File: config.mk
export PLATFORM = ihp-sg13g2
export DESIGN_NAME = dac081s101
export DESIGN_NICKNAME = d
export VERILOG_FILES = /design/src/rtl/dac081s101.sv
export SDC_FILE = /design/constraint.sdc
export NUM_CORES = 1
export LEC_CHECK = 0
export BUFFER_PORTS_ARGS = -buffer_cell sg13g2_buf_2
export CAP_MARGIN = 20
export CORE_MARGIN = 20
export CORE_UTILIZATION = 54
export DETAILED_ROUTE_END_ITERATION = 7
export PLACE_DENSITY = 0.78
export SLEW_MARGIN = 20
export SYNTH_ARGS = -nofsm -noshare
export SYNTH_HDL_FRONTEND = slang
export SYNTH_SLANG_ARGS = --single-unit
File: constraint.sdc
create_clock -name clk -period 1 [get_ports clk]
set_input_delay 0.2 -clock clk [delete_from_list [all_inputs] [get_ports clk]]
set_output_delay 0.2 -clock clk [all_outputs]
set_load 0.1 [all_outputs]
File: src/rtl/dac081s101.sv
// SPI write master for the DAC081S101: latches {00, pd, code, 0000} on a start
// strobe and shifts it out MSB first on SYNC/SCLK/DIN, then holds SYNC high to recover.
module dac081s101 #(
  parameter int CLK_DIV   = 4,
  parameter int SYNC_HIGH = 2
) (
  input  logic       clk,
  input  logic       reset,
  input  logic       startWrite,
  input  logic [1:0] pd,
  input  logic [7:0] datain,
  output logic       busy,
  output logic       writeComplete,
  output logic       sync,
  output logic       sclk,
  output logic       mosi
);

  localparam int CNT_W = 16;
  localparam logic [CNT_W-1:0] DIV_LAST = CNT_W'(CLK_DIV - 1);
  localparam logic [CNT_W-1:0] REC_LAST = CNT_W'(SYNC_HIGH - 1);

  localparam logic [1:0] ST_IDLE    = 2'd0;
  localparam logic [1:0] ST_SETUP   = 2'd1;
  localparam logic [1:0] ST_SHIFT   = 2'd2;
  localparam logic [1:0] ST_RECOVER = 2'd3;

  logic [1:0]       state;
  logic [CNT_W-1:0] hcnt;
  logic [4:0]       bcnt;
  logic [15:0]      shreg;
  logic [15:0]      frame;

  assign frame = {2'b00, pd, datain, 4'b0000};

  always_ff @(posedge clk or negedge reset) begin
    if (!reset) begin
      state         <= ST_IDLE;
      hcnt          <= '0;
      bcnt          <= '0;
      shreg         <= '0;
      busy          <= 1'b0;
      writeComplete <= 1'b0;
      sync          <= 1'b1;
      sclk          <= 1'b1;
      mosi          <= 1'b0;
    end else begin
      writeComplete <= 1'b0;
      case (state)
        ST_IDLE: begin
          if (startWrite) begin
            shreg <= frame;
            mosi  <= frame[15];
            busy  <= 1'b1;
            sync  <= 1'b0;
            sclk  <= 1'b1;
            hcnt  <= '0;
            bcnt  <= '0;
            state <= ST_SETUP;
          end
        end
        ST_SETUP: begin
          if (hcnt == DIV_LAST) begin
            hcnt  <= '0;
            sclk  <= 1'b0;
            state <= ST_SHIFT;
          end else begin
            hcnt <= hcnt + 1'b1;
          end
        end
        ST_SHIFT: begin
          if (hcnt == DIV_LAST) begin
            hcnt <= '0;
            // Data advances only on the rising edge so DIN is stable across each fall.
            if (!sclk) begin
              sclk  <= 1'b1;
              shreg <= {shreg[14:0], shreg[15]};
              mosi  <= shreg[14];
            end else if (bcnt == 5'd15) begin
              sync          <= 1'b1;
              mosi          <= 1'b0;
              writeComplete <= 1'b1;
              state         <= ST_RECOVER;
            end else begin
              bcnt <= bcnt + 5'd1;
              sclk <= 1'b0;
            end
          end else begin
            hcnt <= hcnt + 1'b1;
          end
        end
        ST_RECOVER: begin
          if (hcnt == REC_LAST) begin
            hcnt  <= '0;
            busy  <= 1'b0;
            state <= ST_IDLE;
          end else begin
            hcnt <= hcnt + 1'b1;
          end
        end
        default: state <= ST_IDLE;
      endcase
    end
  end

endmodule

Word-level counts from Yosys, hierarchy flattened --
Index checks and enable logic that the tools add are counted.
Word-level totals: flip-flop bits (word level) 44, input bits 13
Operators by class: add/sub/neg operators 2, eq/ne operators 15, multiplexer cells 40, reduce and logical (&&, ||, !) cells 12
Operators by type and width (number):
- 16-bit 2-to-1 mux | 6
- 16-bit case mux with 3 select lines | 1
- 16-bit case mux with 2 select lines | 1
- 5-bit 2-to-1 mux | 4
- 16-bit by 1-bit adder with 16-bit output, second input constant | 1
- 16-bit by 1-bit equality test with 1-bit output, second input constant | 1
- 16-bit by 2-bit equality test with 1-bit output, second input constant | 1
- 1-bit 2-to-1 mux | 16
- 2-bit != test, second input constant | 8
- 2-bit 2-to-1 mux | 6
- 4-bit AND reduction | 3
- 5-bit case mux with 2 select lines | 1
- 5-bit AND reduction | 2
- 2-bit case mux with 4 select lines | 1
- 1-bit case mux with 2 select lines | 3
- 6-bit AND reduction | 1
- 5-bit by 1-bit adder with 5-bit output, second input constant | 1
- 5-bit by 4-bit equality test with 1-bit output, second input constant | 1
- 2-bit equality test, second input constant | 2
- 2-bit nonzero test | 2
- 3-bit != test, second input constant | 1
- 1-bit case mux with 3 select lines | 1
- 3-bit AND reduction | 1
- 3-bit nonzero test | 1
- 3 further kinds | 3

Depth between registers and ports, before layout --
Gate-level depths: netlist of run 1.
word-level depth 5, gate-level depth with buffers 7, mapped depth without buffers 5

Worst setup path after synthesis of run 1 --
OpenSTA, ideal clock, no wires.
path type register to register, from register hcnt[2], to register bcnt[0], data arrival time 1032 ps, data required time 883 ps, path slack -149 ps, stages on the path, launching flop included 7, cells stage by stage dfrbpq_1 nor4_2 and4_1 buf_8 nand3_1 nor4_1 a21o_1
Between the ends: longest elaborated chain between the ends 3
Ends and longest elaborated chain:
- from (decl) | line 29 | logic [CNT_W-1:0] hcnt;
- from (signal assigned) | line 68 | hcnt <= hcnt + 1'b1;
- from (signal assigned) | line 89 | hcnt <= hcnt + 1'b1;
- from (signal assigned) | line 98 | hcnt <= hcnt + 1'b1;
- 16-bit by 2-bit equality test with 1-bit output | line 72 | if (hcnt == DIV_LAST) begin
- 2-bit != test (no line)
- 5-bit AND reduction (no line)
- to (signal assigned) | line 85 | bcnt <= bcnt + 5'd1;
- to (decl) | line 30 | logic [4:0] bcnt;
No other way between the ends. A chain may end at the register's enable or synchronous reset.

Worst setup path in the final report of run 1 --
from register hcnt[5], to register shreg[9]
Between the ends: longest elaborated chain between the ends 3
Ends and longest elaborated chain:
- 16-bit by 2-bit equality test with 1-bit output | line 72
- 2-bit != test (no line)
- 4-bit AND reduction (no line)
- to (signal assigned) | line 52 | shreg <= frame;
- to (signal assigned) | line 77 | shreg <= {shreg[14:0], shreg[15]};
- to (decl) | line 31 | logic [15:0] shreg;
No other way between the ends.

==> impl_metrics.tcl, run 1 <==
set metrics [dict create \
    layout.filler_cells 309 \
    cts_made_buffers 9 \
    static-leakage-power_uw 0.1566 \
    place_congestion 0.4672 \
    core_area_um2 7385 \
    detailedPlace.worstSlack_ns -0.2413 \
    num_io_pins 18 \
    maxClockFrequency_mhz 773.3 \
    cell_internal_pwr_uw 4439 \
    syn-cell-area_um2 4284 \
    hold_path_class "in2reg" \
    detail_routed_via_count_per_cell 6.397 \
    number_of_global_route_vias_before_repair 2356 \
    clk_pin_slew_worst_paths_ns 0.05 \
    grt_max_degree 9 \
    clock-skew-final_ns 0.008099 \
    yosys_most_used_dff "sg13g2_dfrbpq_1" \
    proportion_of_layout_cells_with_a_drive_suffix_above_1_pct 24.60 \
    cp_cell_sequence "nor4_2, nand4_1, buf_1, nor2_2, o21ai_1, buf_4, a22oi_1" \
    netlist_instances 267 \
    route.final.wire_length_mm 8.946 \
    dr_wl_metal3_mm 3.644 \
    fin_worst_hold_slack_ns 0.2118 \
    violated_checks "setup timing" \
    diode_count 0 \
    drc 0 \
    status "finished with violations" \
    worst_skew_late_latency_ns 0.23 \
    cts_hold_buf 0 \
    worst-endpoint-required_ns 1.09 \
    synthesis.nets 280 \
    switchingPower_uw 2034 \
    critPathMaxStageDelay_ns 0.21 \
    grt_first_pass_wirelength_mm 14.27 \
    metal2_length_mm 4.714 \
    estimated_wirelength_of_the_detail_placed_design_mm 6.138 \
    share_comb_of_total_power_pct 40.0 \
    synth.avg_cell_area_um2 16.04 \
    timing.critical_path.slowest_stage_cell "sg13g2_dfrbpq_2" \
    fin_max_slew_vios 0 \
    yosys_warnings 1 \
    critPathBufInv 2 \
    fp.dieArea_um2 16660 \
    max_fanout_violation_count 0 \
    switching_share_of_total_power_pct 31.43 \
    standard_cell_row_count 22 \
    drt_first_pass_iters 4 \
    worstPathMaxFanout 8 \
    area_delta_synth_final_pct 29.69 \
    ctsLongestPathBuffers 2 \
    finalNetCount 386 \
    end_kind "flop" \
    final.period_utilization_pct 129.3 \
    drtIter0Drc 189 \
    numPortBuffers 17 \
    minimum_clock_period_after_layout_ns 1.293 \
    chip_height_um 129.1 \
    detailroute.wirelength.metal4_um 588 \
    critPathArrivalTime_ns 1.38 \
    tritoncts "done" \
    critical-path-top-delay-family "simple AND/OR/NAND/NOR gates" \
    pwr_density_cell_nw_per_um2 1165 \
    tightest_slew_ns 0.2397 \
    irDropWorstVdd_mv 12.96 \
    path_class "reg2reg" \
    seq_power_share_pct 47.9 \
    gr-usage-all-layers_pct 7.669 \
    chipWidth_um 129.1 \
    worst_slew_slack_as_a_fraction_of_its_limit_pct 90.44 \
    cts.sink_count 44 \
    power.share.clock_pct 12.2 \
    yosysUniqueCellTypes 30 \
    finalSetupViolCount 39 \
    critical_path.startpoint_type "flop" \
    global_route.overflow_total 0 \
    timing.max_cap.violations 0 \
    final.setup.tns_ns -8.105 \
    rsz0062_at_grt "true" \
    postSynthRegisterBits 44 \
    vias 2418 \
    seq_area_frac_synth_pct 50.32 \
    ctsRootBufferMaster "sg13g2_buf_4" \
    finalHoldViolCount 0 \
    antenna_violations_before_repair 0 \
    setup_ws_ns -0.2931 \
    ant_nets 0 \
    num_tap_cells 0 \
    post_detailed_route_wirelength_per_cell_um 23.67 \
    number_of_levels_in_the_clock_h_tree 3 \
    start_util_pct 58.01 \
]
==> cell usage after synthesis (3+ instances only) <==
master | n | share of area, %
sg13g2_buf_1 | 9 | 1.5
sg13g2_inv_1 | 25 | 3.2
sg13g2_a22oi_1 | 13 | 3.3
sg13g2_a221oi_1 | 3 | 1.0
sg13g2_nand3b_1 | 3 | 0.89
sg13g2_and2_1 | 5 | 1.1
sg13g2_dfrbpq_1 | 44 | 50
sg13g2_nand3_1 | 24 | 5.1
sg13g2_nand2_1 | 19 | 3.2
sg13g2_nor4_2 | 4 | 2.0
sg13g2_a21oi_1 | 14 | 3.0
sg13g2_nor2_1 | 12 | 2.0
sg13g2_nand4_1 | 19 | 4.8
sg13g2_o21ai_1 | 33 | 7.0
sg13g2_a21o_1 | 10 | 3.0
sg13g2_nor3_1 | 4 | 0.85
sg13g2_buf_2 | 4 | 0.85
sg13g2_mux2_1 | 4 | 1.7
==> through the flow <==
stage | util [%] | power, µW | cells | area, µm²
2_1_floorplan | - | 4411 | 267 | 4300
3_3_place_gp | 68.87 | 5171 | 349 | 5086
3_5_place_dp | 68.87 | 5277 | 349 | 5086
4_1_cts | 73.69 | 6205 | 372 | 5441
5_1_grt | 75.23 | 6778 | 378 | 5556
6_report | 75.23 | 6473 | 378 | 5556
==> power groups by stage <==
| stage | Sequential (µW) | Clock (µW) | Combinational (µW) |
|---|---|---|---|
| final | 3100 | 787 | 2590 |
| after global routing | 3120 | 870 | 2790 |
| after CTS | 3090 | 794 | 2320 |
| after detailed placement | 3110 | 0 | 2170 |
| after global placement | 3100 | 0 | 2070 |
| after floorplan | 3180 | 0 | 1230 |
==> worst paths after layout <==
| path | startpoint | end | slack [ns] | depth (start not counted) |
|---|---|---|---|---|
| min reg2reg | busy$_DFFE_PN0P_ | busy$_DFFE_PN0P_ | 0.30 | 2 |
| max reg2reg | hcnt[5]$_DFFE_PN0P_ | shreg[9]$_DFFE_PN0P_ | -0.29 | 7 |
| min in group asynchronous | reset | shreg[1]$_DFFE_PN0P_ | 0.22 | 1 |
| min | datain[0] | shreg[4]$_DFFE_PN0P_ | 0.21 | 3 |
| max | hcnt[5]$_DFFE_PN0P_ | shreg[9]$_DFFE_PN0P_ | -0.29 | 7 |
| max in group asynchronous | reset | hcnt[6]$_DFFE_PN0P_ | 0.47 | 2 |
==> state kept, by name, indices dropped and copies added, names as in the netlist <==
signal         cells
hcnt              16
shreg             16
bcnt               5
state              2
busy               1
mosi               1
sclk               1
sync               1
writeComplete      1
==> worst reg2reg max path: cells and delay by family, from the launching register on <==
family / cells / stage delay (ns)
flops: 1 / 0.21
buf+inv: 2 / 0.26
compound gates: 2 / 0.23
simple gates: 3 / 0.46
==> layout make-up <==
class,count,area [µm²],area share (%)
clock buffers,12,152.4,2.743
clock inverters,4,21.77,0.3919
inverters,25,137.9,2.482
multi-input cells,183,1905,34.29
flip-flops and latches,44,2175,39.16
repair buffers,110,1163,20.93
==> placed cells by master, fill, tap and decap left out <==
master and n:
sg13g2_nor2_1 10, sg13g2_nand2_1 15, sg13g2_a22oi_1 13, sg13g2_and4_1 1
sg13g2_nor3_2 3, sg13g2_buf_1 62, sg13g2_buf_2 30, sg13g2_buf_4 15
sg13g2_and3_1 1, sg13g2_inv_1 28, sg13g2_and2_1 3, sg13g2_nor4_1 1
sg13g2_inv_2 1, sg13g2_xor2_1 1, sg13g2_nor2_2 2, sg13g2_nand3_1 24
sg13g2_dfrbpq_1 33, sg13g2_or2_1 2, sg13g2_and2_2 3, sg13g2_nor4_2 5
sg13g2_buf_16 1, sg13g2_a21oi_1 14, sg13g2_nand3b_1 3, sg13g2_buf_8 14
sg13g2_nand2_2 6, sg13g2_and4_2 1, sg13g2_and3_2 1, sg13g2_a221oi_1 3
sg13g2_nor2b_1 1, sg13g2_nor3_1 2, sg13g2_a21o_1 10, sg13g2_mux2_1 4
sg13g2_nand4_1 19, sg13g2_nand2b_1 2, sg13g2_dfrbpq_2 11, sg13g2_o21ai_1 33
==> cell families after synthesis <==
logic type                after synthesis  synth area share [%]
buffers and inverters                  40                 6.439
muxes                                   4                 1.694
and+or+nand+nor                       105                 23.98
AOI/OAI and AO/OA                      73                 17.23
DFF                                    44                 50.32
xor gates and xnor gates                1                0.3389
==> repair_timing <==
action	CTS	global route
setup buffers	9	10
endpoints found under the setup margin	41	44
pin swaps	29	27
gates resized for setup	22	19
==> layer usage <==
layer | up-vias | GRT usage (%) | share of wire [%]
Metal5 | - | 0 | 0
Metal4 | 0 | 0.1146 | 6.6
Metal3 | 100 | 10.73 | 41
Metal2 | 1099 | 21.12 | 53
Metal1 | 1219 | - | -
Note: power is estimated with default switching activity, not from simulation.
==> run 2, diff against run 1 <==
--- a/config.mk
+++ b/config.mk
@@ -7,10 +7,12 @@
 export LEC_CHECK = 0
 export BUFFER_PORTS_ARGS = -buffer_cell sg13g2_buf_2
 export CAP_MARGIN = 20
+export CELL_PAD_IN_SITES_DETAIL_PLACEMENT = 2
+export CELL_PAD_IN_SITES_GLOBAL_PLACEMENT = 2
 export CORE_MARGIN = 20
-export CORE_UTILIZATION = 54
+export CORE_UTILIZATION = 43
 export DETAILED_ROUTE_END_ITERATION = 7
-export PLACE_DENSITY = 0.78
+export PLACE_DENSITY = 0.86
 export SLEW_MARGIN = 20
 export SYNTH_ARGS = -nofsm -noshare
 export SYNTH_HDL_FRONTEND = slang
==> constraint.sdc (replaced) <==
create_clock -name clk -period 1.6 [get_ports clk]
set_input_delay 0.32 -clock clk [delete_from_list [all_inputs] [get_ports clk]]
set_output_delay 0.32 -clock clk [all_outputs]
set_load 0.1 [all_outputs]
==> impl_metrics.tcl, run 2 (synthesis results as in run 1) <==
set metrics [dict create \
    global_route.peak_usage_layer "Metal2" \
    layout.filler_cells 609 \
    critical-path-top-delay-family "simple AND/OR/NAND/NOR gates" \
    status "finished, final reports clean" \
    post_detailed_route_wirelength_per_cell_um 29.37 \
    global_route.overflow_total 0 \
    fp.dieArea_um2 19550 \
    grt_use_metal2_pct 18.69 \
    pwr_density_cell_nw_per_um2 758.2 \
    finalSetupViolCount 0 \
    antenna_violations_before_repair 0 \
    clock-skew-final_ns 0.004565 \
    rsz0062_at_grt "false" \
    numPortBuffers 17 \
    gr-usage-all-layers_pct 6.767 \
    cts.sink_count 44 \
    drt_first_pass_iters 4 \
    number_of_global_route_vias_before_repair 2299 \
    route.final.wire_length_mm 9.250 \
    drc 0 \
    path_class "reg2reg" \
    most_frequent_standard_cell_in_the_layout_excluding_fill_and_tap_cells "sg13g2_dfrbpq_1" \
    gr-usage-metal4_pct 0 \
    fin_max_slew_vios 0 \
    maxClockFrequency_mhz 692.1 \
    worst-endpoint-required_ns 1.72 \
    rr_worst_depth 7 \
    pwr_total_uw 3566 \
    finalNetCount 326 \
    num_tap_cells 0 \
    end_kind "flop" \
    grt_max_degree 9 \
    worst_skew_late_latency_ns 0.23 \
    chipWidth_um 139.8 \
    regToRegSetupSlack_ns 0.16 \
    hold_path_class "reg2reg" \
    proportion_of_layout_cells_with_a_drive_suffix_above_1_pct 12.06 \
    worst_slew_slack_as_a_fraction_of_its_limit_pct 86.83 \
    detailedPlace.worstSlack_ns 0.1776 \
    mostFrequentLayoutCells "44 x sg13g2_dfrbpq_1, 33 x sg13g2_o21ai_1, 29 x sg13g2_inv_1, 29 x sg13g2_buf_1, 24 x sg13g2_nand3_1" \
    num_io_pins 18 \
    place_congestion 0.4774 \
    placedInstanceArea_um2 4551 \
    detail_routed_via_count_per_cell 6.740 \
    timing.max_cap.violations 0 \
    largestRegisters "hcnt x16, shreg x16, bcnt x5" \
    number_of_levels_in_the_clock_h_tree 3 \
    max_fanout_violation_count 0 \
    ctsLongestPathBuffers 2 \
    grt_first_pass_wirelength_mm 15.00 \
    critPathBufInv 2 \
    chip_height_um 139.8 \
    area_delta_synth_final_pct 9.784 \
    minimum_clock_period_after_layout_ns 1.445 \
    diode_count 0 \
    ant_nets 0 \
    irDropWorstVdd_mv 5.159 \
    finalHoldViolCount 0 \
    final.setup.tns_ns 0 \
    estimated_wirelength_of_the_detail_placed_design_mm 6.887 \
    crit_cells 7 \
    cts_post_setup_buffers_inserted 0 \
    timing.critical_path.slowest_stage_cell "sg13g2_dfrbpq_1" \
    tritoncts "done" \
    final.period_utilization_pct 90.30 \
    cts_made_buffers 9 \
    ctsRootBufferMaster "sg13g2_buf_4" \
    setup_ws_ns 0.1551 \
    drtIter0Drc 137 \
    critPathMaxStageDelay_ns 0.23 \
    core_area_um2 9390 \
    critPathArrivalTime_ns 1.56 \
    standard_cell_row_count 25 \
    tightest_slew_ns 0.3301 \
    vias 2123 \
    clk_pin_slew_worst_paths_ns 0.05 \
    postCtsResizedCells 0 \
    final_design_area_no_fill_um2 4703 \
    hold_path_depth 2 \
    cp_cell_sequence "nor4_2, and4_1, buf_1, buf_1, nand4_1, a21oi_1, a21o_1" \
    gr-usage-metal3_pct 9.534 \
    critical_path.startpoint_type "flop" \
    cp_common_cell "sg13g2_buf_1" \
    cts_hold_buf 0 \
    start_util_pct 45.62 \
    worstPathMaxFanout 7 \
    static-leakage-power_uw 0.3031 \
]
run 2: cell types whose count changed in the layout (fill, tap and decap cells not counted), moves of 4 or more:
cell             before  now
sg13g2_buf_1         62   29
sg13g2_buf_2         30   20
sg13g2_buf_4         15   10
sg13g2_buf_8         14    0
sg13g2_dfrbpq_1      33   44
sg13g2_dfrbpq_2      11    0
sg13g2_nand2_1       15   19
sg13g2_nand2_2        6    2
run 2: tightest hold or removal path: stages, from the launching register on:
cell,delay [ns]
sg13g2_dfrbpq_1,0.18
sg13g2_inv_1,0.03
sg13g2_a21oi_1,0.03
run 2: final timing paths:
check / start / to
max: hcnt[7]$_DFFE_PN0P_ / shreg[3]$_DFFE_PN0P_
min in group asynchronous: reset / bcnt[1]$_DFFE_PN0P_
max reg2reg: hcnt[7]$_DFFE_PN0P_ / shreg[3]$_DFFE_PN0P_
min reg2reg: bcnt[4]$_DFFE_PN0P_ / bcnt[4]$_DFFE_PN0P_
max in group asynchronous: reset / hcnt[8]$_DFFE_PN0P_
min: bcnt[4]$_DFFE_PN0P_ / bcnt[4]$_DFFE_PN0P_
run 2: where the power goes:
group | total, µW | switching (µW) | internal (µW)
sequential | 1970 | 136 | 1830
clock | 469 | 255 | 214
combinational | 1130 | 789 | 342
run 2: area by class of cell:
type                    instances  area (µm²)  area share [%]
clock buffers                   9       130.6           2.778
inverters                      25       136.1           2.894
clock inverters                 4       21.77          0.4630
multi-input cells             183        1853           39.39
repair buffers                 50       406.4           8.642
flip-flops and latches         44        2156           45.83
run 2: per-layer routing:
layer   up-vias  wire length, µm
Metal5        -                0
Metal4        0              186
Metal3       26             3767
Metal2     1004             5296
Metal1     1093                -
run 2: metrics by stage:
step / std cells / utilization [%] / hold slack, ns
floorplan: 267 / - / 0.2465
global placement: 302 / 48.46 / 0.2547
detailed placement: 302 / 48.46 / 0.2636
CTS: 315 / 50.09 / 0.2772
global route: 315 / 50.09 / 0.3076
finish: 315 / 50.09 / 0.2709
